===== src/rtl/alu_seq_ctrl.sv =====
// alu_seq_ctrl
//   Board-level ALU sequencer. Operand A, operand B and the opcode are taken
//   from the switches on rising edges of three load buttons, in that order,
//   and the ALU result plus status flags are registered onto the LEDs after a
//   one-cycle execute state.
//
//   Ports
//     i_clk    system clock
//     i_rst    synchronous, active-high reset
//     i_sw     switch data (A, B, or opcode in i_sw[NB_OP-1:0])
//     i_btn    load buttons, level: [0]=A, [1]=B, [2]=OP
//     o_led    registered result
//     o_zero   result == 0 (valid opcodes only)
//     o_carry  carry (ADD) / borrow (SUB)
//     o_ovf    signed overflow (ADD/SUB)
//     o_err    unsupported opcode
//     o_valid  one-cycle pulse per new result
//     o_state  entry FSM state (WAIT_A=0 .. SHOW=4)
//
//   Build option
//     ALU_SEQ_BTN_SYNC_EN : when defined, i_btn goes through a 2-flop
//     synchroniser (reset to all ones) before edge detection, adding two
//     cycles to every button-to-load latency.

module alu_seq_ctrl #(
  parameter int NB_DATA = 8,
  parameter int NB_OP   = 6,
  parameter int NB_BTN  = 3
) (
  input  logic               i_clk,
  input  logic               i_rst,
  input  logic [NB_DATA-1:0] i_sw,
  input  logic [NB_BTN-1:0]  i_btn,
  output logic [NB_DATA-1:0] o_led,
  output logic               o_zero,
  output logic               o_carry,
  output logic               o_ovf,
  output logic               o_err,
  output logic               o_valid,
  output logic [2:0]         o_state
);

  typedef enum logic [2:0] {
    S_WAIT_A  = 3'd0,
    S_WAIT_B  = 3'd1,
    S_WAIT_OP = 3'd2,
    S_EXEC    = 3'd3,
    S_SHOW    = 3'd4
  } state_t;

  localparam logic [NB_OP-1:0] OP_ADD = NB_OP'(6'b100000);
  localparam logic [NB_OP-1:0] OP_SUB = NB_OP'(6'b100010);
  localparam logic [NB_OP-1:0] OP_AND = NB_OP'(6'b100100);
  localparam logic [NB_OP-1:0] OP_OR  = NB_OP'(6'b100101);
  localparam logic [NB_OP-1:0] OP_XOR = NB_OP'(6'b100110);
  localparam logic [NB_OP-1:0] OP_NOR = NB_OP'(6'b100111);
  localparam logic [NB_OP-1:0] OP_SRA = NB_OP'(6'b000011);
  localparam logic [NB_OP-1:0] OP_SRL = NB_OP'(6'b000010);

  localparam logic [NB_DATA-1:0] SHIFT_LIM = NB_DATA'(NB_DATA);

  // Shifts saturate once the amount reaches the word width.
  function automatic logic [NB_DATA-1:0] shift_ra(input logic signed [NB_DATA-1:0] a,
                                                  input logic [NB_DATA-1:0] sh);
    if (sh >= SHIFT_LIM) return {NB_DATA{a[NB_DATA-1]}};
    return a >>> sh;
  endfunction

  function automatic logic [NB_DATA-1:0] shift_rl(input logic [NB_DATA-1:0] a,
                                                  input logic [NB_DATA-1:0] sh);
    if (sh >= SHIFT_LIM) return '0;
    return a >> sh;
  endfunction

  state_t                    state, state_nxt;
  logic [NB_BTN-1:0]         btn_lvl, btn_q, btn_rise;
  logic                      a_evt, b_evt, op_evt;
  logic                      ld_a, ld_b, ld_op, exec_en;
  logic signed [NB_DATA-1:0] reg_a, reg_b;
  logic [NB_OP-1:0]          reg_op;
  logic [NB_DATA:0]          sum_ext, dif_ext;
  logic [NB_DATA-1:0]        alu_res;
  logic                      alu_carry, alu_ovf, alu_err;

  // ---- button input stage ----
`ifdef ALU_SEQ_BTN_SYNC_EN
  logic [NB_BTN-1:0] btn_sync_p0, btn_sync_p1;

  always_ff @(posedge i_clk) begin
    if (i_rst) begin
      btn_sync_p0 <= '1;
      btn_sync_p1 <= '1;
    end else begin
      btn_sync_p0 <= i_btn;
      btn_sync_p1 <= btn_sync_p0;
    end
  end

  assign btn_lvl = btn_sync_p1;
`else
  assign btn_lvl = i_btn;
`endif

  // btn_q resets to ones so a button held through reset never looks like a press.
  always_ff @(posedge i_clk) begin
    if (i_rst) btn_q <= '1;
    else       btn_q <= btn_lvl;
  end

  assign btn_rise = btn_lvl & ~btn_q;
  assign a_evt    = btn_rise[0];
  assign b_evt    = btn_rise[1] & ~btn_rise[0];
  assign op_evt   = btn_rise[2] & ~btn_rise[1] & ~btn_rise[0];

  // ---- entry stage ----
  always_ff @(posedge i_clk) begin
    if (i_rst) state <= S_WAIT_A;
    else       state <= state_nxt;
  end

  always_comb begin
    state_nxt = state;
    ld_a      = 1'b0;
    ld_b      = 1'b0;
    ld_op     = 1'b0;
    if (a_evt) begin
      // A always restarts entry, from any state.
      ld_a      = 1'b1;
      state_nxt = S_WAIT_B;
    end else begin
      case (state)
        S_WAIT_A: state_nxt = S_WAIT_A;
        S_WAIT_B: begin
          if (b_evt) begin
            ld_b      = 1'b1;
            state_nxt = S_WAIT_OP;
          end
        end
        S_WAIT_OP: begin
          if (op_evt) begin
            ld_op     = 1'b1;
            state_nxt = S_EXEC;
          end else if (b_evt) begin
            ld_b      = 1'b1;
          end
        end
        S_EXEC: state_nxt = S_SHOW;
        S_SHOW: begin
          if (op_evt) begin
            ld_op     = 1'b1;
            state_nxt = S_EXEC;
          end else if (b_evt) begin
            ld_b      = 1'b1;
            state_nxt = S_WAIT_OP;
          end
        end
        default: state_nxt = S_WAIT_A;
      endcase
    end
  end

  assign exec_en = (state == S_EXEC);
  assign o_state = state;

  always_ff @(posedge i_clk) begin
    if (i_rst) begin
      reg_a  <= '0;
      reg_b  <= '0;
      reg_op <= '0;
    end else begin
      if (ld_a)  reg_a  <= i_sw;
      if (ld_b)  reg_b  <= i_sw;
      if (ld_op) reg_op <= i_sw[NB_OP-1:0];
    end
  end

  // ---- execute stage ----
  assign sum_ext = {1'b0, reg_a} + {1'b0, reg_b};
  assign dif_ext = {1'b0, reg_a} - {1'b0, reg_b};

  always_comb begin
    alu_res   = '0;
    alu_carry = 1'b0;
    alu_ovf   = 1'b0;
    alu_err   = 1'b0;
    case (reg_op)
      OP_ADD: begin
        alu_res   = sum_ext[NB_DATA-1:0];
        alu_carry = sum_ext[NB_DATA];
        alu_ovf   = (reg_a[NB_DATA-1] == reg_b[NB_DATA-1]) &&
                    (sum_ext[NB_DATA-1] != reg_a[NB_DATA-1]);
      end
      OP_SUB: begin
        alu_res   = dif_ext[NB_DATA-1:0];
        alu_carry = dif_ext[NB_DATA];  // borrow out == unsigned A < B
        alu_ovf   = (reg_a[NB_DATA-1] != reg_b[NB_DATA-1]) &&
                    (dif_ext[NB_DATA-1] != reg_a[NB_DATA-1]);
      end
      OP_AND:  alu_res = reg_a & reg_b;
      OP_OR:   alu_res = reg_a | reg_b;
      OP_XOR:  alu_res = reg_a ^ reg_b;
      OP_NOR:  alu_res = ~(reg_a | reg_b);
      OP_SRA:  alu_res = shift_ra(reg_a, reg_b);
      OP_SRL:  alu_res = shift_rl(reg_a, reg_b);
      default: alu_err = 1'b1;
    endcase
  end

  // ---- result stage ----
  always_ff @(posedge i_clk) begin
    if (i_rst) begin
      o_led   <= '0;
      o_zero  <= 1'b0;
      o_carry <= 1'b0;
      o_ovf   <= 1'b0;
      o_err   <= 1'b0;
      o_valid <= 1'b0;
    end else begin
      o_valid <= exec_en;
      if (exec_en) begin
        o_led   <= alu_res;
        o_zero  <= ~alu_err && (alu_res == '0);
        o_carry <= alu_carry;
        o_ovf   <= alu_ovf;
        o_err   <= alu_err;
      end
    end
  end

endmodule


===== config.mk =====
export PLATFORM = ihp-sg13g2
export DESIGN_NAME = alu_seq_ctrl
export DESIGN_NICKNAME = d
export VERILOG_FILES = /design/src/rtl/alu_seq_ctrl.sv
export SDC_FILE = /design/constraint.sdc
export NUM_CORES = 1
export LEC_CHECK = 0
export ABC_CLOCK_PERIOD_IN_PS = 1600
export BUFFER_PORTS_ARGS = -buffer_cell sg13g2_buf_2
export CAP_MARGIN = 30
export CORE_UTILIZATION = 56
export CTS_BUF_LIST = sg13g2_buf_16
export CTS_CLUSTER_SIZE = 5
export DETAILED_ROUTE_END_ITERATION = 8
export GPL_TIMING_DRIVEN = 0
export PLACE_DENSITY = 0.89
export SLEW_MARGIN = 20
export SYNTH_ARGS = -nofsm -noshare
export SYNTH_HDL_FRONTEND = slang
export SYNTH_SLANG_ARGS = --single-unit

===== constraint.sdc =====
create_clock -name i_clk -period 1.6 [get_ports i_clk]
set_input_delay 0 -clock i_clk [delete_from_list [all_inputs] [get_ports i_clk]]
set_output_delay 0 -clock i_clk [all_outputs]
set_load 0.01 [all_outputs]

==> flow_metrics.env, run 1 <==
export IMPL_clock_sinks=41
export IMPL_grt_pass1_wl_um=26600
export IMPL_synth_comb_area_leader="simple AND/OR/NAND/NOR gates"
export IMPL_wl_metal4_um=3000
export IMPL_maxCapViolations=0
export IMPL_drc=0
export IMPL_p_seq_frac=0.506
export IMPL_whs_ns=0.0149
export IMPL_avgSynthCellArea_um2=13.1
export IMPL_setup_ws_ns=-0.287
export IMPL_power_frac_clock=0.430
export IMPL_ys_seq_elements=41
export IMPL_start_util=0.573
export IMPL_num_rows=28
export IMPL_grt_ovfl_total=0
export IMPL_syn_inst=499
export IMPL_wl_metal3_um=6660
export IMPL_wl_um=18000
export IMPL_grt_util_all_layers=0.116
export IMPL_grt_start_max_net_pins=9
export IMPL_synth_seq_area_share=0.308
export IMPL_crit_fanout=7
export IMPL_synth_xor_area_frac=0.0445
export IMPL_fin_tns_setup_ns=-1.86
export IMPL_switching_power_mw=0.480
export IMPL_cp_top_family="compound AO/OA/AOI/OAI gates"
export IMPL_syn_area_um2=6520
export IMPL_clockRootBuffer="buf_16"
export IMPL_ios=29
export IMPL_synthFlopType="dfrbpq_1"
export IMPL_drv_fanout=0
export IMPL_tightest_slew_ns=0.268
export IMPL_muxShareOfSynthArea=0.0535
export IMPL_swShare=0.173
export IMPL_drt_initial_drc_count=601
export IMPL_rsz0062_at_grt="true"
export IMPL_metal2_length_um=8060
export IMPL_clockBufferDepth=2
export IMPL_path_cells="nor2b_2 -> o21ai_1 -> buf_1 -> a221oi_1 -> buf_4 -> nor4_2 -> nor3_2 -> mux2_1 -> a221oi_1 -> nand4_1 -> o21ai_1"
export IMPL_slew_violations=0
export IMPL_slew_headroom=0.893
export IMPL_htree_levels=3
export IMPL_finClkSkew_ns=0.00548
export IMPL_cp_end_kind="flip-flop"
export IMPL_synth_compound_gate_area_share=0.214
export IMPL_yosysTopAreaCell="dfrbpq_1"
export IMPL_finalSetupViolations=11
export IMPL_viasPerCell=6.92
export IMPL_die_width_um=143
export IMPL_path_class="flip-flop to flip-flop"
export IMPL_p_comb_frac=0.064
export IMPL_critPathSlowestCell="a221oi_1"
export IMPL_p_leak_nw=256
export IMPL_finalHoldViolations=0
export IMPL_synth_top_area_share=0.308
export IMPL_ant_nets=0
export IMPL_cts_made_buffers=9
export IMPL_critPathRequiredTime_ns=1.63
export IMPL_antenna_cells=0
export IMPL_dieArea_um2=20400
export IMPL_crit_path_max_incr_delay_ns=0.23
export IMPL_synth_simple_gate_area_frac=0.293
export IMPL_yosys_warnings=1
export IMPL_area_growth_pct=27.3
export IMPL_drive_gt1_frac=0.179
export IMPL_first_global_vias=4117
export IMPL_vias=4516
export IMPL_dieHeight_um=143
export IMPL_cts_tree="done"
export IMPL_dp_hpwl_um=12100
export IMPL_first_pass_iters=4
export IMPL_start_kind="flip-flop"
export IMPL_clock_latency_ns=0.17
export IMPL_power_density_nw_per_um2=335
export IMPL_wl_per_cell_um=27.5
export IMPL_period_share=1.18
export IMPL_internal_power_mw=2.30
export IMPL_violations="setup timing"
export IMPL_worstPathArrival_ns=1.92
export IMPL_max_freq_ghz=0.530
export IMPL_synth_distinct_cells=40
export IMPL_taps=0
export IMPL_hp_class="input pin to flip-flop"
export IMPL_io_buffers=27
export IMPL_antenna_found_initial=0
export IMPL_status="complete, but fails checks"
export IMPL_synthTopCellsByArea="dfrbpq_1 (31%), a21oi_1 (7.2%), o21ai_1 (6.4%)"
export IMPL_period_needed_ns=1.89
export IMPL_synthTopCellsByCount="nand2_1 (54), a21oi_1 (52), nor2_1 (46), o21ai_1 (46), dfrbpq_1 (41)"
export IMPL_yosysMostFrequentCell="nand2_1"
export IMPL_nNetsFinal=661
export IMPL_ir_worst_vdd_mv=5.67
export IMPL_gp_congestion=0.578
export IMPL_worst_path_buf_inv=2
export IMPL_fillers=487
export IMPL_core_um2=11400
export IMPL_path_clk_slew_ns=0.02
metrics by stage:
stage          instance area, um^2  worst slack, ns  instances  power [mW]   util
3_5_place_dp                  7300           -0.538        600        1.57  0.641
6_report                      8290           -0.287        653        2.78  0.729
4_1_cts                       8070           -0.168        637        2.76  0.709
5_1_grt                       8290           -0.442        653        2.84  0.729
2_1_floorplan                 6810           0.0174        539        1.52      -
3_3_place_gp                  7050           -0.255        566        1.55  0.620
final timing paths:
| check | from | to | slack, ns | depth (start not counted) |
|---|---|---|---|---|
| worst min register to register | o_ovf | o_ovf | 0.30 | 2 |
| worst max-delay path | reg_a[1] | o_zero | -0.29 | 11 |
| worst min-delay path | i_btn[2] | btn_q[2] | 0.01 | 2 |
| worst max register to register | reg_a[1] | o_zero | -0.29 | 11 |
kinds of logic (layout without fill, tap and decap cells):
family,count (synthesis),in the layout
simple gates,217,217
compound gates,136,136
buf+inv,67,181
flops,41,41
xor+xnor,20,20
mux,17,17
other cells,1,41
layout by cell type, fill, tap and decap left out, drive strengths merged, types with 6 or more instances in the layout:
cell and n:
buf 158, tiehi 41, nor2b 22, xor2 12, and2 6, o21ai 46, dfrbpq 41, or2 6
xnor2 8, and3 6, a221oi 21, nor2 48, a22oi 10, nand2 54, nand2b 26, mux2 15
a21oi 54, nor4 9, inv 23, nor3 22
sequential cells by signal (all words and copies together), names as in the netlist:
signal / flops
reg_op: 6
o_err: 1
o_zero: 1
o_state: 3
o_valid: 1
reg_a: 8
btn_q: 3
reg_b: 8
o_led: 8
o_ovf: 1
o_carry: 1
layer usage:
metal   global-route usage  part of all wire
Metal2               0.298              0.45
Metal3               0.157              0.37
Metal4              0.0244              0.17
Metal5             0.00179             0.015
layout make-up:
| cell class | count | area [um^2] | area share |
|---|---|---|---|
| multi-input combinational | 390 | 4090 | 0.494 |
| timing repair buffer | 103 | 916 | 0.110 |
| clock buffer | 9 | 408 | 0.0492 |
| buffer | 46 | 430 | 0.0518 |
| clock inverter | 7 | 38.1 | 0.00459 |
| inverter | 16 | 92.5 | 0.0112 |
| sequential | 41 | 2020 | 0.243 |
| tie | 41 | 298 | 0.0359 |
power by group through the flow:
stage / Combinational [mW] / Sequential [mW] / Clock (mW)
3_5_place_dp: 0.154 / 1.41 / 0
3_3_place_gp: 0.140 / 1.41 / 0
4_1_cts: 0.162 / 1.40 / 1.20
2_1_floorplan: 0.106 / 1.41 / 0
5_1_grt: 0.195 / 1.41 / 1.24
6_report: 0.179 / 1.41 / 1.19
what timing repair did:
item / in CTS / in global routing
resized for setup: 37 / 27
hold buffers: 0 / 0
setup endpoints to repair: 11 / 11
setup buffers: 24 / 22
pin swaps: 27 / 27
No activity file was read; power rests on OpenSTA's default activity.
==> inputs of run 2 (changes only) <==
--- a/config.mk
+++ b/config.mk
@@ -8,12 +8,14 @@
 export ABC_CLOCK_PERIOD_IN_PS = 1600
 export BUFFER_PORTS_ARGS = -buffer_cell sg13g2_buf_2
 export CAP_MARGIN = 30
-export CORE_UTILIZATION = 56
+export CELL_PAD_IN_SITES_DETAIL_PLACEMENT = 1
+export CELL_PAD_IN_SITES_GLOBAL_PLACEMENT = 1
+export CORE_UTILIZATION = 43
 export CTS_BUF_LIST = sg13g2_buf_16
 export CTS_CLUSTER_SIZE = 5
 export DETAILED_ROUTE_END_ITERATION = 8
 export GPL_TIMING_DRIVEN = 0
-export PLACE_DENSITY = 0.89
+export PLACE_DENSITY = 0.88
 export SLEW_MARGIN = 20
 export SYNTH_ARGS = -nofsm -noshare
 export SYNTH_HDL_FRONTEND = slang
==> run 2 against run 1 <==
The flow still finishes with violations (setup timing); clock-buffer cell count did not move; global-route usage fell by 0.48 points; worst setup slack improved by 0.030 ns; maximum frequency rose by 1.6%; utilization fell by 15 points; sequential power barely moved; power rose by 0.97%; highest routed layer unchanged; sequential share of layout area fell by 0.73 points; hold slack improved by 0.0023 ns; clock skew fell by 0.0022 ns.
==> flow_metrics.env, run 2 (synthesis results as in run 1) <==
export IMPL_status="complete, but fails checks"
export IMPL_violations="setup timing"
export IMPL_antenna_cells=0
export IMPL_drt_initial_drc_count=463
export IMPL_wl_um=21700
export IMPL_rsz0062_at_grt="true"
export IMPL_max_freq_ghz=0.538
export IMPL_cp_end_kind="flip-flop"
export IMPL_cts_tree="done"
export IMPL_path_cells="buf_8 -> buf_8 -> nor4_2 -> buf_2 -> o21ai_1 -> a22oi_1 -> buf_1 -> a21oi_2 -> a21o_1 -> a221oi_1 -> nand3_1 -> o21ai_1"
export IMPL_r2r_setup_slack_ns=-0.26
export IMPL_period_needed_ns=1.86
export IMPL_wl_per_cell_um=32.8
export IMPL_r2r_start="reg_b[5]"
export IMPL_dp_cells=600
export IMPL_placed_area_um2=7300
export IMPL_slew_violations=0
export IMPL_critPathSlowestCell="nor4_2"
export IMPL_clock_sinks=41
export IMPL_ant_nets=0
export IMPL_core_um2=14800
export IMPL_start_util=0.440
export IMPL_finClkSkew_ns=0.00331
export IMPL_reg2reg_depth=12
export IMPL_clock_latency_ns=0.16
export IMPL_ir_worst_vdd_mv=5.53
export IMPL_hp_class="input pin to flip-flop"
export IMPL_fillers=1058
export IMPL_dp_hpwl_um=14100
export IMPL_layout_cells_most_common="buf_1"
export IMPL_power_density_nw_per_um2=327
export IMPL_vias=4535
export IMPL_drc=0
export IMPL_dp_slack_ns=-0.628
export IMPL_path_class="flip-flop to flip-flop"
export IMPL_antenna_found_initial=0
export IMPL_post_route_cell_area_um2=8570
export IMPL_maxCapViolations=0
export IMPL_num_rows=32
export IMPL_ios=29
export IMPL_crit_start="reg_b[5]"
export IMPL_gp_congestion=0.474
export IMPL_drive_gt1_frac=0.213
export IMPL_nNetsFinal=669
export IMPL_setup_ws_ns=-0.257
export IMPL_rr_endpoint="o_zero"
export IMPL_grt_ovfl_total=0
export IMPL_viasPerCell=6.86
export IMPL_seqCellArea_um2=2020
export IMPL_area_growth_pct=31.5
export IMPL_first_global_vias=4298
export IMPL_crit_path_max_incr_delay_ns=0.24
export IMPL_clockRootBuffer="buf_16"
export IMPL_p_leak_nw=367
export IMPL_period_share=1.16
export IMPL_grt_start_max_net_pins=9
export IMPL_dieHeight_um=158
export IMPL_cts_made_buffers=9
export IMPL_dieArea_um2=25000
export IMPL_critPathRequiredTime_ns=1.63
export IMPL_reg_top3="o_led (8), reg_a (8), reg_b (8)"
export IMPL_multi_input_area_um2=4120
export IMPL_taps=0
export IMPL_layout_common_cells="buf_1 (74), buf_2 (59), nand2_1 (53)"
export IMPL_start_kind="flip-flop"
export IMPL_io_buffers=27
export IMPL_drv_fanout=0
export IMPL_htree_levels=3
export IMPL_grt_util_all_layers=0.111
export IMPL_worstPathArrival_ns=1.88
export IMPL_grt_pass1_wl_um=31100
export IMPL_slew_headroom=0.900
export IMPL_crit_fanout=8
export IMPL_die_width_um=158
export IMPL_first_pass_iters=5
export IMPL_finalNonFillerCells=661
export IMPL_tightest_slew_ns=0.250
export IMPL_path_clk_slew_ns=0.02
export IMPL_finalHoldViolations=0
export IMPL_finalSetupViolations=11
export IMPL_clockBufferDepth=2
export IMPL_endpoint="o_zero"
[run 2: cell count changes in the layout (fill, tap and decap cells not counted), moves of 2 or more]
cell | previous run | this run
buf_1 | 83 | 74
buf_2 | 51 | 59
buf_8 | 7 | 16
dfrbpq_1 | 36 | 33
dfrbpq_2 | 5 | 8
nand2_1 | 51 | 53
nand2_2 | 3 | 1
nor3_1 | 16 | 13
nor3_2 | 6 | 9
[run 2: per-stage QoR]
step	util	total power [mW]	hold slack (ns)	TNS, ns
2_1_floorplan	-	1.52	0.106	0
3_3_place_gp	0.476	1.56	0.179	-1.44
3_5_place_dp	0.493	1.57	0.180	-3.96
4_1_cts	0.557	2.79	0.00899	-1.02
5_1_grt	0.579	2.88	0.0206	-3.16
6_report	0.579	2.81	0.0172	-1.98
[run 2: worst min path at each step]
stage	to	cells after the start	startpoint
after floorplan	reg_a[0]	2	i_sw[0]
after global placement	btn_q[2]	2	i_btn[2]
after detailed placement	btn_q[2]	2	i_btn[2]
after CTS	btn_q[2]	2	i_btn[2]
after global routing	btn_q[2]	2	i_btn[2]
final	btn_q[2]	2	i_btn[2]
[run 2: report_power, final]
group / total, mW / internal (mW) / switching (mW)
clock: 1.20 / 0.830 / 0.372
sequential: 1.41 / 1.40 / 0.00719
combinational: 0.196 / 0.0764 / 0.119
total: 2.81 / 2.31 / 0.499
[run 2: metal layers]
metal	global-route usage	wire length (um)	up-vias
Metal1	-	-	2044
Metal2	0.295	11100	2137
Metal3	0.150	7990	338
Metal4	0.0156	2460	16
Metal5	0	134	-
[run 2: critical path: cells and delay by family, from the launching register on]
| family | cells | cell delay [ns] |
|---|---|---|
| AOI/OAI and AO/OA | 6 | 0.70 |
| buffers and inverters | 4 | 0.46 |
| and+or+nand+nor | 2 | 0.38 |
| DFF | 1 | 0.19 |
[run 2: cell type report]
cell class | instances | area share
Sequential cell | 41 | 0.236
Inverter | 16 | 0.0110
Timing Repair Buffer | 114 | 0.139
Multi-Input combinational cell | 390 | 0.480
Clock inverter | 7 | 0.00444
Buffer | 43 | 0.0470
Tie cell | 41 | 0.0347
Clock buffer | 9 | 0.0476
[run 2: what timing repair did]
action | 4_1_cts | 5_1_grt
hold buffers | 0 | 0
hold endpoints to repair | 0 | 0
setup endpoints to repair | 12 | 12
resized for setup | 64 | 42
pin swaps | 41 | 34
setup buffers | 29 | 30
==> inputs of run 3 (changes only) <==
--- a/config.mk
+++ b/config.mk
@@ -10,6 +10,7 @@
 export CAP_MARGIN = 30
 export CELL_PAD_IN_SITES_DETAIL_PLACEMENT = 1
 export CELL_PAD_IN_SITES_GLOBAL_PLACEMENT = 1
+export CORE_ASPECT_RATIO = 1.2
 export CORE_UTILIZATION = 43
 export CTS_BUF_LIST = sg13g2_buf_16
 export CTS_CLUSTER_SIZE = 5
==> run 3 against run 2 <==
The run still ends with setup timing unresolved; critical endpoint is now o_ovf; wire length increased by 16%; sequential power about the same; utilization increased by 2.0 points; highest routed layer unchanged; final cell count increased by 3.8%; die area increased by 0.14%; critical path type unchanged; critical path depth increased by 2.
==> flow_metrics.env, run 3 (synthesis results as in run 1) <==
export IMPL_finalNonFillerCells=686
export IMPL_antenna_found_initial=0
export IMPL_reg2reg_depth=14
export IMPL_gp_congestion=0.541
export IMPL_htree_levels=3
export IMPL_path_class="flip-flop to flip-flop"
export IMPL_viasPerCell=7.27
export IMPL_switching_power_mw=0.523
export IMPL_holdCritStartpoint="i_btn[1]"
export IMPL_wl_metal3_um=9110
export IMPL_die_width_um=147
export IMPL_internal_power_mw=2.31
export IMPL_wl_um=25100
export IMPL_taps=0
export IMPL_rr_endpoint="o_ovf"
export IMPL_maxCapViolations=0
export IMPL_dp_hpwl_um=14100
export IMPL_dieHeight_um=170
export IMPL_grt_pass1_wl_um=31800
export IMPL_seqCellArea_um2=2020
export IMPL_status="complete, but fails checks"
export IMPL_worstHoldEndpoint="btn_q[1]"
export IMPL_first_pass_iters=4
export IMPL_start_util=0.440
export IMPL_r2r_start="reg_a[1]"
export IMPL_path_clk_slew_ns=0.02
export IMPL_whs_ns=0.0104
export IMPL_drv_fanout=0
export IMPL_cts_tree="done"
export IMPL_hp_class="input pin to flip-flop"
export IMPL_rsz0062_at_grt="true"
export IMPL_period_share=1.23
export IMPL_clockBufferDepth=2
export IMPL_ir_worst_vdd_mv=7.60
export IMPL_core_um2=14800
export IMPL_drt_initial_drc_count=463
export IMPL_power_density_nw_per_um2=320
export IMPL_num_rows=35
export IMPL_violations="setup timing"
export IMPL_finalPower_mw=2.84
export IMPL_grt_util_all_layers=0.115
export IMPL_post_route_cell_area_um2=8870
export IMPL_tightest_slew_ns=0.294
export IMPL_io_buffers=27
export IMPL_nNetsFinal=694
export IMPL_finalSetupViolations=12
export IMPL_fillers=1073
export IMPL_area_growth_pct=36.1
export IMPL_critPathRequiredTime_ns=1.62
export IMPL_antenna_cells=0
export IMPL_setup_ws_ns=-0.367
export IMPL_wl_metal4_um=4020
export IMPL_grt_start_max_net_pins=9
export IMPL_drc=0
export IMPL_grt_ovfl_total=0
export IMPL_multi_input_area_um2=4130
export IMPL_r2r_setup_slack_ns=-0.37
export IMPL_clockRootBuffer="buf_16"
export IMPL_fin_tns_setup_ns=-2.58
export IMPL_wl_per_cell_um=36.6
export IMPL_crit_fanout=5
export IMPL_reg_top3="o_led (8), reg_a (8), reg_b (8)"
export IMPL_ant_nets=0
export IMPL_layout_common_cells="buf_1 (94), buf_2 (60), nand2_1 (50)"
export IMPL_swShare=0.184
export IMPL_vias=4985
export IMPL_finish_utilization=0.599
export IMPL_p_seq_frac=0.497
export IMPL_placed_area_um2=7300
export IMPL_p_comb_frac=0.074
export IMPL_period_needed_ns=1.97
export IMPL_drive_gt1_frac=0.220
export IMPL_cp_end_kind="flip-flop"
export IMPL_slew_violations=0
export IMPL_hold_depth=2
export IMPL_ios=29
export IMPL_finClkSkew_ns=0.00742
export IMPL_dp_cells=600
export IMPL_first_global_vias=4331
export IMPL_start_kind="flip-flop"
export IMPL_clock_sinks=41
export IMPL_clock_latency_ns=0.17
export IMPL_dieArea_um2=25000
export IMPL_finalHoldViolations=0
export IMPL_p_leak_nw=345
export IMPL_metal2_length_um=11800
export IMPL_worstPathArrival_ns=1.99
export IMPL_layout_cells_most_common="buf_1"
export IMPL_power_frac_clock=0.429
export IMPL_cts_made_buffers=9
export IMPL_slew_headroom=0.883
export IMPL_max_freq_ghz=0.508
export IMPL_dp_slack_ns=-0.615
-- run 3: per-layer routing --
metal	GRT usage	part of all wire	vias up
Metal1	-	-	2099
Metal2	0.318	0.47	2370
Metal3	0.141	0.36	497
Metal4	0.0283	0.16	19
Metal5	0	0.0064	-
-- run 3: final cells by class --
type | instances | share of cell area
multi-input cells | 390 | 0.466
plain buffers | 43 | 0.0501
tie cells | 41 | 0.0336
clock inverters | 7 | 0.00430
flip-flops and latches | 41 | 0.228
clock buffers | 9 | 0.0460
repair buffers | 139 | 0.161
inverters | 16 | 0.0113
-- run 3: what timing repair did --
action / 4_1_cts / 5_1_grt
setup buffers: 35 / 49
endpoints found under the hold margin: 0 / 1
pin swaps: 40 / 41
gates resized for setup: 61 / 57
setup endpoints to repair: 12 / 17
cloned: 0 / 0
hold buffers: 0 / 1
-- run 3: how the worst max path moves through the flow --
stage / start / endpoint / slack [ns] / cells past startpoint
2_1_floorplan: reg_a[1] / o_zero / 0.02 / 11
3_3_place_gp: reg_a[3] / o_zero / -0.31 / 10
3_5_place_dp: reg_op[1] / o_zero / -0.61 / 11
4_1_cts: reg_a[1] / o_zero / -0.21 / 11
5_1_grt: reg_b[0] / o_zero / -0.48 / 13
6_report: reg_a[1] / o_ovf / -0.37 / 14
-- run 3: worst max-delay path: stages (launching register included) --
cell	delay, ns
dfrbpq_1	0.18
buf_8	0.08
buf_1	0.07
buf_2	0.08
nor2_2	0.10
o21ai_1	0.14
a221oi_1	0.20
buf_2	0.14
buf_1	0.10
a21oi_2	0.08
a221oi_1	0.17
or3_2	0.16
mux2_1	0.12
a21oi_2	0.07
a221oi_1	0.14
-- run 3: power by group through the flow --
stage | Combinational [mW] | Clock [mW] | Sequential (mW)
detailed placement | 0.160 | 0 | 1.41
global route | 0.226 | 1.27 | 1.41
global placement | 0.145 | 0 | 1.41
CTS | 0.174 | 1.21 | 1.41
finish | 0.211 | 1.22 | 1.41
floorplan | 0.106 | 0 | 1.41
